**src/rtl/if_mem_ctrl_pkg.sv**
```systemverilog
// Shared bus widths, enables and fetch-FSM encodings for the instruction-fetch
// memory controller.
package if_mem_ctrl_pkg;

  localparam int INST_ADDR_BUS = 32;
  localparam int INST_BUS      = 32;
  localparam int MEM_BYTE_BUS  = 8;

  localparam logic ENABLE  = 1'b1;
  localparam logic DISABLE = 1'b0;

  typedef enum logic [1:0] {
    IDLE  = 2'd0,
    ISSUE = 2'd1,
    DRAIN = 2'd2
  } if_mem_state_e;

  function automatic logic [1:0] byte_idx_next(input logic [1:0] k);
    return k + 2'd1;
  endfunction

endpackage

```
**src/rtl/if_mem_ctrl_byte_asm.sv**
```systemverilog
// Four-byte little-endian scratch register: bytes arrive one at a time and
// are dropped into their lane; clear wipes a partially built word.
module inst_byte_asm
  import if_mem_ctrl_pkg::*;
(
  input  logic                      clk,
  input  logic                      rst,
  input  logic                      clr,
  input  logic                      load,
  input  logic [1:0]                sel,
  input  logic [MEM_BYTE_BUS-1:0]   din,
  output logic [4*MEM_BYTE_BUS-1:0] word
);

  always_ff @(posedge clk or negedge rst) begin
    if (!rst) begin
      word <= '0;
    end else if (clr) begin
      word <= '0;
    end else if (load) begin
      word[sel*MEM_BYTE_BUS +: MEM_BYTE_BUS] <= din;
    end
  end

endmodule

```
**src/rtl/if_mem_ctrl.sv**
```systemverilog
// Instruction-fetch memory responder: turns one pc request into four byte
// reads on the synchronous memory port and returns the assembled word.
module if_mem_ctrl
  import if_mem_ctrl_pkg::*;
#(
  parameter int MEM_ADDR_BITS = 17,
  parameter int ADDR_W        = INST_ADDR_BUS,
  parameter int INST_W        = INST_BUS
) (
  input  logic                    clk,
  input  logic                    rst,
  input  logic                    ce,
  input  logic [ADDR_W-1:0]       pc,
  input  logic                    flush,
  output logic                    req_ready,
  output logic [ADDR_W-1:0]       mem_a,
  output logic                    mem_rd,
  input  logic [MEM_BYTE_BUS-1:0] mem_din,
  output logic [INST_W-1:0]       inst,
  output logic [ADDR_W-1:0]       inst_pc,
  output logic                    inst_valid
);

  if_mem_state_e            state;
  logic [1:0]               issue_cnt;
  logic [1:0]               cap_cnt;
  logic                     rd_d1;
  logic [MEM_ADDR_BITS-1:0] base;
  logic [MEM_ADDR_BITS-1:0] pc_base;
  logic [MEM_ADDR_BITS-1:0] next_addr;
  logic [1:0]               issue_nxt;
  logic [4*MEM_BYTE_BUS-1:0] asm_word;
  logic                     unused_bits;

  assign req_ready = (state == IDLE) && rst && !flush;
  assign pc_base   = {pc[MEM_ADDR_BITS-1:2], 2'b00};
  assign issue_nxt = byte_idx_next(issue_cnt);
  // Byte addresses wrap inside the physical memory; upper mem_a bits stay 0.
  assign next_addr = base + MEM_ADDR_BITS'(issue_nxt);
  assign unused_bits = ^{pc[ADDR_W-1:MEM_ADDR_BITS], pc[1:0], asm_word[31:24]};

  // Read data lags the strobe by one cycle, so rd_d1 marks the edge where
  // mem_din carries the byte for lane cap_cnt.
  inst_byte_asm u_asm (
    .clk  (clk),
    .rst  (rst),
    .clr  (flush),
    .load (rd_d1 && !flush),
    .sel  (cap_cnt),
    .din  (mem_din),
    .word (asm_word)
  );

  always_ff @(posedge clk or negedge rst) begin
    if (!rst) begin
      state      <= IDLE;
      issue_cnt  <= '0;
      cap_cnt    <= '0;
      rd_d1      <= DISABLE;
      base       <= '0;
      mem_a      <= '0;
      mem_rd     <= DISABLE;
      inst       <= '0;
      inst_pc    <= '0;
      inst_valid <= DISABLE;
    end else begin
      inst_valid <= DISABLE;
      if (flush) begin
        state     <= IDLE;
        mem_rd    <= DISABLE;
        issue_cnt <= '0;
        cap_cnt   <= '0;
        rd_d1     <= DISABLE;
      end else begin
        rd_d1 <= mem_rd;
        // The last byte is taken straight from mem_din at completion.
        if (rd_d1) begin
          cap_cnt <= byte_idx_next(cap_cnt);
          if (cap_cnt == 2'd3) begin
            inst       <= INST_W'({mem_din, asm_word[23:0]});
            inst_pc    <= ADDR_W'(base);
            inst_valid <= ENABLE;
          end
        end
        case (state)
          IDLE: begin
            if (ce) begin
              base      <= pc_base;
              mem_a     <= ADDR_W'(pc_base);
              mem_rd    <= ENABLE;
              issue_cnt <= '0;
              state     <= ISSUE;
            end
          end
          ISSUE: begin
            if (issue_cnt == 2'd3) begin
              mem_rd <= DISABLE;
              state  <= DRAIN;
            end else begin
              issue_cnt <= issue_nxt;
              mem_a     <= ADDR_W'(next_addr);
            end
          end
          DRAIN:   state <= IDLE;
          default: state <= IDLE;
        endcase
      end
    end
  end

endmodule

```
**config.mk**
```make
export PLATFORM = asap7
export DESIGN_NAME = if_mem_ctrl
export DESIGN_NICKNAME = d
export VERILOG_FILES = /design/src/rtl/if_mem_ctrl_pkg.sv /design/src/rtl/if_mem_ctrl_byte_asm.sv /design/src/rtl/if_mem_ctrl.sv
export SDC_FILE = /design/constraint.sdc
export NUM_CORES = 1
export LEC_CHECK = 0
export BUFFER_PORTS_ARGS = -buffer_cell BUFx4_ASAP7_75t_R
export CAP_MARGIN = 40
export CELL_PAD_IN_SITES_DETAIL_PLACEMENT = 2
export CELL_PAD_IN_SITES_GLOBAL_PLACEMENT = 2
export CORE_UTILIZATION = 38
export CORNER = WC
export CTS_CLUSTER_DIAMETER = 50
export DETAILED_ROUTE_END_ITERATION = 7
export PLACE_DENSITY = 0.89
export SLEW_MARGIN = 20
export SYNTH_ARGS = -nofsm -noshare
export SYNTH_HDL_FRONTEND = slang
export SYNTH_SLANG_ARGS = --single-unit
```
**constraint.sdc**
```tcl
# times in ps, capacitances in fF
create_clock -name clk -period 780 [get_ports clk]
set_input_delay 78 -clock clk [delete_from_list [all_inputs] [get_ports clk]]
set_output_delay 78 -clock clk [all_outputs]
set_load 10 [all_outputs]
```
After elaboration in Yosys (flattened, before gate mapping)
Index checks and enable logic that the tools add are counted.
{ "classes": {"shift": 2, "order_cmp": 0, "n_reduce_logical": 15, "n_eq_ne": 8, "bitwise": 1, "addsub": 4, "muxes": 24, "mul": 0, "n_div": 0} }
{ "ops": {"columns": ["operator", "count"], "rows": [
  ["2-to-1 mux 32 bit", 4],
  ["case mux 32 bit (2 select lines)", 1],
  ["negation 5 -> 34 bit", 1],
  ["variable shift 8 x 34 -> 32 bit (first input constant)", 1],
  ["variable part select 8 x 34 -> 32 bit", 1],
  ["bitwise mux 32 bit", 1],
  ["adder 17 x 2 -> 17 bit", 1],
  ["2-to-1 mux 2 bit", 8],
  ["AND reduction 3 bit", 4],
  ["inequality test 3 bit (second input constant)", 3],
  ["case mux 2 bit (2 select lines)", 2],
  ["2-to-1 mux 1 bit", 7],
  ["nonzero test 2 bit", 3],
  ["adder 2 x 1 -> 2 bit (second input constant)", 2],
  ["== test 2 bit (second input constant)", 2],
  ["inequality test 2 bit (second input constant)", 2],
  ["AND reduction 4 bit", 1],
  ["logical AND 1 bit", 3],
  ["nonzero test 3 bit", 1],
  ["== test 2 x 1 -> 1 bit (second input constant)", 1],
  ["zero test 2 bit", 1],
  ["case mux 1 bit (2 select lines)", 1],
  ["AND reduction 2 bit", 1],
  ["zero test 1 bit", 1],
  ["NOT 1 bit", 1]
]} }
{ "totals": {"elab_cells": 65, "ff_bits": 135, "rom_bits": 0, "n_memories": 0, "ramBits": 0, "in_bits": 44, "latchBits": 0} }

Depth between registers and ports, before layout
Gate-level depths: netlist of run 1.
{ "logic_depth": {"word_depth": 5, "ltp_mapped": 7, "depth_no_buf": 4} }

Modules after synthesis
Synthesis of run 1 repeated with hierarchy kept, for this count alone.
{ "unflattened": {"cells_unflattened": 628, "hier_area_um2": 88.049} }
{ "modules_own_cells": {"columns": ["mod", "area_each_um2", "cells_per_inst", "instances", "seq_area_each_um2"], "rows": [
  ["if_mem_ctrl", 62.709, 437, 1, 33.359],
  ["inst_byte_asm", 25.340, 191, 1, 12.131]
]} }

Least setup slack after synthesis of run 1
No wires, ideal clock.
{ "synth_timing": {"path_kind": "input to output", "start": "in flush", "end": "out req_ready", "path_buffers": 3, "path_slack_ps": 382.7, "path_stages": 5, "required_ps": 702.0, "arrival_time_ps": 319.3, "cell_sequence": "BUFx6f -> INVx1 -> BUFx2 -> BUFx2 -> AND4x1"} }
{ "synth_via": {"elab_chain_cells": 2} }
{ "synth_rtl": {"columns": ["item", "line", "source"], "rows": [
  ["start: declaration", "if_mem_ctrl.sv:14", "input logic flush,"],
  ["zero test 1 bit", "if_mem_ctrl.sv:35", "assign req_ready = (state == IDLE) && rst && !flush;"],
  ["logical AND 1 bit", "if_mem_ctrl.sv:35", null],
  ["end: declaration", "if_mem_ctrl.sv:15", "output logic req_ready,"]
]} }
Every way passes these cells.

Worst setup path in the final report of run 1
{ "layout_timing": {"start": "reg cap_cnt[1]", "end": "reg inst[22]"} }
{ "layout_via": {"elab_chain_cells": 2} }
{ "layout_rtl": {"columns": ["item", "line", "source"], "rows": [
  ["start: declaration", "if_mem_ctrl.sv:26", "logic [1:0] cap_cnt;"],
  ["start signal: assignment", "if_mem_ctrl.sv:78", "cap_cnt <= byte_idx_next(cap_cnt);"],
  ["== test 2 bit", "if_mem_ctrl.sv:79", "if (cap_cnt == 2'd3) begin"],
  ["AND reduction 3 bit (no source line)", null, null],
  ["end signal: assignment", "if_mem_ctrl.sv:80", "inst <= INST_W'({mem_din, asm_word[23:0]});"],
  ["end: declaration", "if_mem_ctrl.sv:19", "output logic [INST_W-1:0] inst,"]
]} }
Every way passes these cells.
A chain may end at the register's enable or synchronous reset.

==> impl_metrics.ini, run 1 <==
[route]
dr.first_iter.drc_count = 108
drc = 0
firstDrtPassIters = 4
final_antenna_net_count = 0
drt_wl_total_mm = 1.81
route.detailed.vias_per_inst = 6.27
num_vias = 5244
wl_per_cell_um = 2.16

[synth]
synth_largest_area_cell = DFFASRHQNx1_ASAP7_75t_R
yosysWarnings = 1
synth_simple_gate_area_share_pct = 13.8
post_synth_instance_area_um2 = 78.8
synth.cells.most_frequent = DFFASRHQNx1_ASAP7_75t_R, INVx1_ASAP7_75t_R, BUFx2_ASAP7_75t_R
ys_top_cells_by_area = DFFASRHQNx1_ASAP7_75t_R, OA21x2_ASAP7_75t_R, BUFx2_ASAP7_75t_R, AO21x1_ASAP7_75t_R, NAND2x1_ASAP7_75t_R
synth-xor-area-share_pct = 0.203
synth_comb_area_leader = compound AO/OA/AOI/OAI gates
yosysSeqAreaShare_pct = 53.8
synth-compound-area-share_pct = 18.1
synthMostInstantiatedCell = DFFASRHQNx1_ASAP7_75t_R
yosys.area.top_type_share_pct = 53.8
post_synth.cell_area_avg_um2 = 0.142
yosys.cell_types.count = 27
yosys_most_used_dff = DFFASRHQNx1_ASAP7_75t_R
post_synth_fa_ha_maj_area_fraction_pct = 0
netlist_instances = 557
synth_async_sr_flop_share_pct = 100
yosys_register_bits = 112

[floorplan]
die_width_um = 16.4
initial_core_util_pct = 38.4
num_io_pins = 143
dieArea_um2 = 269
fp-row-count = 53
floorplan.die.height_um = 16.4
design.core.area_um2 = 206

[finish]
post_route_cells_drive_above_1_share_pct = 32.1
finish.net_count = 771
area_overhead_vs_synth_pct = 18.7
area.sequential_um2 = 42.5
finalInstanceArea_um2 = 93.6
fillerInstances = 1304
multi_input_area_um2 = 25.3
post_layout_nonfiller_instances = 837
antennaDiodeCount = 0

[placement]
dp_slack_ps = 236
gp_congestion = 0.556
placed_cells = 818
port_buffers = 93
placement.cell_area_um2 = 91.2
hpwlAfterDp_mm = 1.29

[clock_tree]
tritoncts = built
clk_path_buf_depth = 2
cts.root.buffer_cell = BUFx4_ASAP7_75t_R
holdBufCountCts = 1
cts-buffers-inserted = 9
cts_post_setup_buffers_inserted = 0
clock_latency_ps = 97
cts_max_level = 3
tritoncts_sinks = 112
cts_repair_resize_count = 0
cts.clk_slew.worst_paths_ps = 46

[power_and_ir_drop]
power_density_nw_per_um2 = 3050
total_leakage_power_nw = 884
max-vdd-ir-drop_mv = 1.12

[timing]
setup_viols_final = 0
relSlewSlack_pct = 21.9
post-route-min-period_ps = 557
timing.final.ws_setup_ps = 223
finClkSkew_ps = 7.63
timing_max_transition_violations_final = 0
timing.final.hold_violations = 0
period_utilisation_layout_pct = 71.4
max_slew.worst_pin.slew_ps = 250
max_clock_freq_mhz = 1790
rsz0062_at_grt = no
final.setup.tns_ps = 0

[worst_setup_path]
worstReg2RegStart = cap_cnt[1]
timing.critical_path.to = inst[22]
setup.worst_path.end_class = flop
worstReg2RegEnd = inst[22]
setup.reg_to_reg.worst_slack_ps = 223
critPathRequiredTime_ps = 849
critical_path_peak_fanout = 41
worstSetupStartpoint = cap_cnt[1]
worst_r2r_path_depth = 4
cp-start-kind = flop
criticalPathCategory = reg -> reg
worstPathArrival_ps = 627

[global_route]
grt_pass1_vias = 5349
grt_start_max_net_pins = 79
globalRoute.totalOverflow = 0
grtUsageTotal_pct = 8.27
global_route_wire_length_before_repair_mm = 2.80

[job]
maxCapViolCount = 0

[hold_path]
hold_path.class = in -> async

[status]
status = finished clean
cell families (layout without fill, tap and decap cells):
group,after synthesis,after routing
AO/OA/AOI/OAI,143,143
buffers and inverters,177,209
flip-flops,112,112
XOR/XNOR,1,1
other,2,144
AND/OR/NAND/NOR,122,122
placed cells by master, fill, tap and decap left out, drive strengths merged:
master and n:
OA211 25, OAI21 1, NAND2 52, INV 91, AOI22 1, AO21 55, AND3 15, AO221 1
TIEHI 112, OR2 17, OR4 2, AOI21 1, AND4 3, OR3 4, OA21 59, AND2 10
NOR2 19, BUF 118, DFFASRHQN 112, XOR2 1, TIELO 32
per-layer routing:
layer | track usage (%) | up-vias | wire length, um
M7 | 0 | - | 0
M6 | 0 | 0 | 0
M5 | 2.67 | 0 | 75
M4 | 2.38 | 78 | 144
M3 | 17.7 | 292 | 926
M2 | 17.5 | 2984 | 659
M1 | - | 1890 | -
per-stage QoR:
| step | total power [mW] | hold slack [ps] | util (%) |
|---|---|---|---|
| floorplan | 0.189 | 49.8 | - |
| global placement | 0.207 | 95.9 | 44.4 |
| detailed placement | 0.209 | 99.3 | 44.4 |
| CTS | 0.287 | 0.489 | 45.4 |
| global route | 0.295 | 2.66 | 45.6 |
| finish | 0.285 | 7.88 | 45.6 |
flip-flops by register name, indices dropped and copies added, names as in the netlist:
register    count
cap_cnt         2
issue_cnt       2
inst_pc        15
inst_valid      1
mem_a          17
mem_rd          1
u_asm.word     24
rd_d1           1
inst           32
state           2
base           15
report_power, final:
part,internal [mW],total (mW),switching [mW]
combinational,0.0306,0.0905,0.0593
sequential,0.110,0.116,0.00580
clock,0.0383,0.0793,0.0410
total,0.178,0.285,0.106
worst min path at each step:
| stage | to | slack, ps | cells after the start |
|---|---|---|---|
| floorplan | base[10] | 50 | 0 |
| global route | inst[20] | 3 | 2 |
| global placement | rd_d1 | 96 | 1 |
| CTS | cap_cnt[1] | 0.5 | 2 |
| finish | inst[17] | 8 | 2 |
| detailed placement | rd_d1 | 99 | 1 |
worst max-delay path: stages, from the launching register on:
cell and delay, ps:
DFFASRHQNx1_ASAP7_75t_R 129, OR4x2_ASAP7_75t_R 138, INVx3_ASAP7_75t_R 85, BUFx5_ASAP7_75t_R 96, OA21x2_ASAP7_75t_R 55
layout make-up:
class / count / share of cell area, %
Sequential cell: 112 / 45.3
Multi-Input combinational cell: 266 / 27.0
Timing Repair Buffer: 103 / 11.1
Tie cell: 144 / 6.73
Inverter: 91 / 4.28
Tap cell: 106 / 3.30
Clock buffer: 15 / 2.15
Power figures use the tool's default switching activity.
==> run 2: changes to the inputs <==
--- a/config.mk
+++ b/config.mk
@@ -5,15 +5,16 @@
 export SDC_FILE = /design/constraint.sdc
 export NUM_CORES = 1
 export LEC_CHECK = 0
+export ABC_AREA = 1
 export BUFFER_PORTS_ARGS = -buffer_cell BUFx4_ASAP7_75t_R
 export CAP_MARGIN = 40
 export CELL_PAD_IN_SITES_DETAIL_PLACEMENT = 2
 export CELL_PAD_IN_SITES_GLOBAL_PLACEMENT = 2
-export CORE_UTILIZATION = 38
+export CORE_UTILIZATION = 33
 export CORNER = WC
 export CTS_CLUSTER_DIAMETER = 50
 export DETAILED_ROUTE_END_ITERATION = 7
-export PLACE_DENSITY = 0.89
+export PLACE_DENSITY = 0.82
 export SLEW_MARGIN = 20
 export SYNTH_ARGS = -nofsm -noshare
 export SYNTH_HDL_FRONTEND = slang
==> constraint.sdc (replaced) <==
# times in ps, capacitances in fF
create_clock -name clk -period 450 [get_ports clk]
set_input_delay 45 -clock clk [delete_from_list [all_inputs] [get_ports clk]]
set_output_delay 45 -clock clk [all_outputs]
set_load 10 [all_outputs]
==> run 2 against run 1 <==
Register-to-register slack got worse by 200 ps. First-iteration DRC count is 22% higher. Area after synthesis is 5.7% higher. Cell area is 11% higher. Wire length grew 1.6%. Global-route usage fell by 1.1 points. Worst setup slack worse by 200 ps. Worst hold slack worse by 2.9 ps. Power grew 81%. Count of clock-buffer cells in the layout shrank 6. Non-clock buffer count rose by 47. Sequential power grew 69%. Critical path type is now reg -> out. Highest routed layer unchanged.
==> impl_metrics.ini, run 2 <==
[status]
status = finished clean

[route]
firstDrtPassIters = 2
dr.first_iter.drc_count = 132
m3_wirelength_um = 966
wl_per_cell_um = 1.93
route.detailed.vias_per_inst = 5.73
top_signal_layer_used = M5
detail_route.wirelength.m2_um = 711
final_antenna_net_count = 0
drt_wl_total_mm = 1.83
m4_routed_length_um = 84
drc = 0
num_vias = 5438

[timing]
timing_max_transition_violations_final = 0
relSlewSlack_pct = 43.7
period_utilisation_layout_pct = 95.1
final.setup.tns_ps = 0
post-route-min-period_ps = 428
rsz0062_at_grt = no
setup_viols_final = 0
max_clock_freq_mhz = 2340
timing.final.hold_violations = 0
holdWs_ps = 5.02
finClkSkew_ps = 8.17
max_slew.worst_pin.slew_ps = 180

[synth]
post_synth.cell_area_avg_um2 = 0.143
synth_largest_area_cell = DFFASRHQNx1_ASAP7_75t_R
post_synth_instance_area_um2 = 83.4
yosys_register_bits = 112
synth_comb_area_leader = compound AO/OA/AOI/OAI gates
ys_top_cells_by_area = DFFASRHQNx1_ASAP7_75t_R, OAI21x1_ASAP7_75t_R, NOR2x1_ASAP7_75t_R, INVx1_ASAP7_75t_R, AO21x1_ASAP7_75t_R
synth-xor-area-share_pct = 0
synth-compound-area-share_pct = 21.2
yosysSeqAreaShare_pct = 50.9
post_synth_fa_ha_maj_area_fraction_pct = 0
synthMostInstantiatedCell = INVx1_ASAP7_75t_R
synth.cells.most_frequent = INVx1_ASAP7_75t_R, DFFASRHQNx1_ASAP7_75t_R, OAI21x1_ASAP7_75t_R
yosys_most_used_dff = DFFASRHQNx1_ASAP7_75t_R
yosys.area.top_type_share_pct = 50.9
synth_async_sr_flop_share_pct = 100
netlist_instances = 585
synth_simple_gate_area_share_pct = 14.6
yosysWarnings = 1
yosys.cell_types.count = 25

[placement]
gp_congestion = 0.527
placement.cell_area_um2 = 98.9
hpwlAfterDp_mm = 1.34
placed_cells = 896
port_buffers = 93

[finish]
layout_common_cells = INVx1_ASAP7_75t_R, DFFASRHQNx1_ASAP7_75t_R, TIEHIx1_ASAP7_75t_R
antennaDiodeCount = 0
post_layout_nonfiller_instances = 949
finish.net_count = 872
largest_register_ff_count = 32
layout_commonest_cell = INVx1_ASAP7_75t_R
multi_input_area_um2 = 29.8
finalInstanceArea_um2 = 104
reg.largest.list = inst (32), u_asm.word (24), mem_a (17)
fillerInstances = 1551
area_overhead_vs_synth_pct = 24.4
final_core_utilization_pct = 41.8
post_route_cells_drive_above_1_share_pct = 23.0
register_with_the_highest_flop_count = inst
area.sequential_um2 = 42.5

[worst_setup_path]
cp-start-kind = flop
cp_slowest_cell = DFFASRHQNx1_ASAP7_75t_R
worst-path-buf-inv = 3
setup.worst_path.end_class = primary output
cpLargestDelayFamily = buffers and inverters
worst_r2r_path_depth = 7
criticalPathCategory = reg -> out
worstPathArrival_ps = 383
critPathRequiredTime_ps = 405
slowest_delay_ps = 111
sequence_of_cells_on_the_critical_path = BUFx6f, NAND3x2, INVx2, AND2x2, BUFx4
worst-path-stages = 5
critical_path_peak_fanout = 2

[clock_tree]
tritoncts_sinks = 112
clock_latency_ps = 100
clk_path_buf_depth = 2
cts.clk_slew.worst_paths_ps = 50
cts-buffers-inserted = 9
tritoncts = built
cts.root.buffer_cell = BUFx4_ASAP7_75t_R
cts_max_level = 3

[floorplan]
design.core.area_um2 = 248
num_io_pins = 143
initial_core_util_pct = 33.6
floorplan.die.height_um = 17.9
fp-row-count = 58
dieArea_um2 = 320
die_width_um = 17.9

[job]
maxCapViolCount = 0

[power_and_ir_drop]
power_density_nw_per_um2 = 5000
total_leakage_power_nw = 1070
max-vdd-ir-drop_mv = 2.02

[global_route]
globalRoute.totalOverflow = 0
global_route_wire_length_before_repair_mm = 2.92
grt_start_max_net_pins = 41
grt_pass1_vias = 5541
grtUsageTotal_pct = 7.16

[hold_path]
worst_hold_path_cell_count = 4
hold_path.class = in -> reg
run 2: cell types whose count changed after synthesis, sizes merged, moves of 5 or more:
cell / previous run / this run
BUF: 86 / 60
AO21: 55 / 50
NOR2: 19 / 63
OA211: 25 / 0
AND3: 15 / 2
OAI22: 0 / 8
OAI21: 1 / 101
OA21: 59 / 1
AND2: 10 / 5
OR2: 17 / 0
INV: 91 / 122
run 2: final timing paths:
kind | endpoint | slack (ps) | from
setup / recovery | req_ready | 22 | state[0]
hold / removal | mem_rd | 5 | ce
setup reg to reg | mem_a[9] | 26 | state[0]
hold reg to reg | mem_a[0] | 82 | mem_a[0]
max in group asynchronous | base[4] | 300 | rst
min in group asynchronous | inst[17] | 18 | rst
run 2: worst register-to-register path, stage by stage, from the launching register on:
cell	delay (ps)
DFFASRHQNx1_ASAP7_75t_R	105
BUFx6f_ASAP7_75t_R	36
BUFx2_ASAP7_75t_R	64
NOR2x1_ASAP7_75t_R	45
OAI21x1_ASAP7_75t_R	27
BUFx2_ASAP7_75t_R	61
OAI21x1_ASAP7_75t_R	37
NAND2x2_ASAP7_75t_R	25
run 2: what timing repair did:
item                                    4_1_cts  5_1_grt
endpoints found under the setup margin        1        1
endpoints found under the hold margin        63        5
hold buffers                                 28        5
gates cloned                                  0        0
setup buffers                                 3        1
run 2: through the flow:
stage	power, mW	setup WS, ps
global placement	0.392	55.5
detailed placement	0.394	50.5
floorplan	0.357	94.3
global route	0.539	1.13
CTS	0.520	6.20
finish	0.518	22.1
run 2: cell families (layout without fill, tap and decap cells):
group	count (synthesis)	count (layout)
buffers and inverters	182	288
AO/OA/AOI/OAI	162	162
AND/OR/NAND/NOR	127	127
flip-flops	112	112
other	2	144
run 2: area by class of cell:
cell class / count / area share [%]
repair buffers: 150 / 13.8
clock inverters: 7 / 0.956
well taps: 116 / 3.26
tie cells: 144 / 6.08
clock buffers: 9 / 0.886
inverters: 122 / 5.27
multi-input cells: 289 / 28.8
flip-flops and latches: 112 / 41.0
run 2: metal layers:
metal | GRT usage, % | vias up
M3 | 15.5 | 225
M5 | 2.05 | 0
M1 | - | 2089
M4 | 1.63 | 89
M7 | 0 | -
M6 | 0 | 0
M2 | 15.6 | 3035
run 2: report_power, final:
part / internal (mW) / total (mW) / switching, mW
registers: 0.178 / 0.196 / 0.0172
logic: 0.0594 / 0.199 / 0.139
clock network: 0.0379 / 0.123 / 0.0853
total: 0.275 / 0.518 / 0.241
==> run 3: changes to the inputs <==
--- a/config.mk
+++ b/config.mk
@@ -10,11 +10,12 @@
 export CAP_MARGIN = 40
 export CELL_PAD_IN_SITES_DETAIL_PLACEMENT = 2
 export CELL_PAD_IN_SITES_GLOBAL_PLACEMENT = 2
-export CORE_UTILIZATION = 33
+export CORE_UTILIZATION = 29
 export CORNER = WC
 export CTS_CLUSTER_DIAMETER = 50
 export DETAILED_ROUTE_END_ITERATION = 7
-export PLACE_DENSITY = 0.82
+export PLACE_DENSITY = 0.74
+export REMOVE_ABC_BUFFERS = 1
 export SLEW_MARGIN = 20
 export SYNTH_ARGS = -nofsm -noshare
 export SYNTH_HDL_FRONTEND = slang
==> run 3 against run 2 <==
Power increased by 2.6%. Count of clock-buffer cells in the layout unchanged. Sequential power is essentially flat. Critical path depth grew 2. First-iteration DRC count fell by 24%. Critical path type is now reg -> reg. Highest routed layer unchanged.
==> impl_metrics.ini, run 3 (same netlist as run 2, synthesis figures left out) <==
[floorplan]
die_width_um = 19.0
dieArea_um2 = 359
design.core.area_um2 = 283
initial_core_util_pct = 29.5
num_io_pins = 143
floorplan.die.height_um = 19.0
fp-row-count = 62

[finish]
finalInstanceArea_um2 = 105
antennaDiodeCount = 0
post_layout_nonfiller_instances = 962
area.sequential_um2 = 42.5
area_overhead_vs_synth_pct = 26.2
multi_input_area_um2 = 29.8
layout_commonest_cell = INVx1_ASAP7_75t_R
final_core_utilization_pct = 37.2
reg.largest.list = inst (32), u_asm.word (24), mem_a (17)
layout_common_cells = INVx1_ASAP7_75t_R, DFFASRHQNx1_ASAP7_75t_R, TIEHIx1_ASAP7_75t_R
register_with_the_highest_flop_count = inst
fillerInstances = 1686
post_route_cells_drive_above_1_share_pct = 23.5
largest_register_ff_count = 32
finish.net_count = 877

[worst_setup_path]
setup.worst_path.end_class = flop
worstPathArrival_ps = 500
critical_path_peak_fanout = 17
sequence_of_cells_on_the_critical_path = BUFx10, BUFx4f, NOR2x1, OAI21x1, BUFx2, OAI21x1, NAND2x2
criticalPathCategory = reg -> reg
critPathRequiredTime_ps = 526
slowest_delay_ps = 103
crit_path_frequent_cell = OAI21x1_ASAP7_75t_R
cp-start-kind = flop
cp_slowest_cell = DFFASRHQNx1_ASAP7_75t_R

[job]
maxCapViolCount = 0

[route]
drc = 0
firstDrtPassIters = 2
num_vias = 5516
drt_wl_total_mm = 1.85
final_antenna_net_count = 0
wl_per_cell_um = 1.92
route.detailed.vias_per_inst = 5.73
dr.first_iter.drc_count = 100

[global_route]
grt_util_m2_pct = 14.7
gr-max-usage-layer = M2
globalRoute.totalOverflow = 0
grt_start_max_net_pins = 53
m4_usage_pct = 2.27
grt_pass1_vias = 5497
global_route_wire_length_before_repair_mm = 2.95
grtUsageTotal_pct = 6.46
global_route.usage.m3_pct = 13.0

[placement]
port_buffers = 93
hpwlAfterDp_mm = 1.32
placed_cells = 904
dp_slack_ps = 41.2
gp_congestion = 0.527
placement.cell_area_um2 = 99.0

[clock_tree]
cts.clk_slew.worst_paths_ps = 56
cts-buffers-inserted = 9
clk_path_buf_depth = 2
tritoncts = built
cts.root.buffer_cell = BUFx4_ASAP7_75t_R
clock_latency_ps = 104
tritoncts_sinks = 112
cts_max_level = 3

[hold_path]
hold_path.class = in -> reg

[timing]
finClkSkew_ps = 8.73
final.setup.tns_ps = 0
post-route-min-period_ps = 424
rsz0062_at_grt = no
max_slew.worst_pin.slew_ps = 179
period_utilisation_layout_pct = 94.2
max_clock_freq_mhz = 2360
relSlewSlack_pct = 44.0
holdWs_ps = 6.59
timing.final.hold_violations = 0
timing_max_transition_violations_final = 0
setup_viols_final = 0
timing.final.ws_setup_ps = 26.0

[power_and_ir_drop]
fin_total_pwr_uw = 531
p_switching_uw = 251
power_frac_seq_pct = 36.7
switching_share_pct = 47.2
p_int_uw = 279
power_density_nw_per_um2 = 5050
p_comb_share_pct = 37.7
total_leakage_power_nw = 1080
max-vdd-ir-drop_mv = 1.46
power.share.clock_pct = 25.7

[status]
status = finished clean
-- run 3: cell count changes in the layout (fill, tap and decap cells not counted), sizes merged --
| cell | previous run | this run |
|---|---|---|
| CKINVDC | 1 | 5 |
| INV | 128 | 124 |
| BUF | 159 | 164 |
-- run 3: worst paths after layout --
kind                                  from              to  slack, ps  cells after the start
worst max-delay path              state[0]       mem_a[11]         26                      7
max in group asynchronous              rst  u_asm.word[14]        347                      4
worst min register to register    mem_a[1]        mem_a[1]         81                      1
min in group asynchronous              rst  u_asm.word[12]         10                      4
worst min-delay path            mem_din[5]        inst[29]          7                      4
worst max register to register    state[0]       mem_a[11]         26                      7
-- run 3: power by group through the flow --
stage	registers (mW)	logic [mW]	clock network (mW)
2_1_floorplan	0.200	0.146	0
3_3_place_gp	0.200	0.193	0
3_5_place_dp	0.200	0.194	0
4_1_cts	0.195	0.201	0.141
5_1_grt	0.197	0.210	0.147
6_report	0.195	0.200	0.136
-- run 3: cell type report --
type / instances / share of cell area [%]
clock buffers: 9 / 0.873
clock inverters: 7 / 1.86
inverters: 122 / 5.20
multi-input cells: 289 / 28.4
flip-flops and latches: 112 / 40.4
well taps: 124 / 3.44
tie cells: 144 / 5.99
repair buffers: 155 / 13.9
-- run 3: critical path, delay by kind of cell, from the launching register on --
kind,cells,cell delay [ps]
AND/OR/NAND/NOR,2,66
buffers and inverters,3,164
AO/OA/AOI/OAI,2,60
flip-flops,1,103
-- run 3: layer usage --
metal	wire, um	up-vias
M1	-	2099
M3	906	227
M6	0	0
M2	773	3120
M4	116	70
M5	50	0
M7	0	-
-- run 3: what timing repair did --
item	4_1_cts	5_1_grt
hold buffers	36	1
setup buffers	3	2
endpoints found under the hold margin	73	1
endpoints found under the setup margin	1	6
pin swaps	0	1
gates cloned	0	0
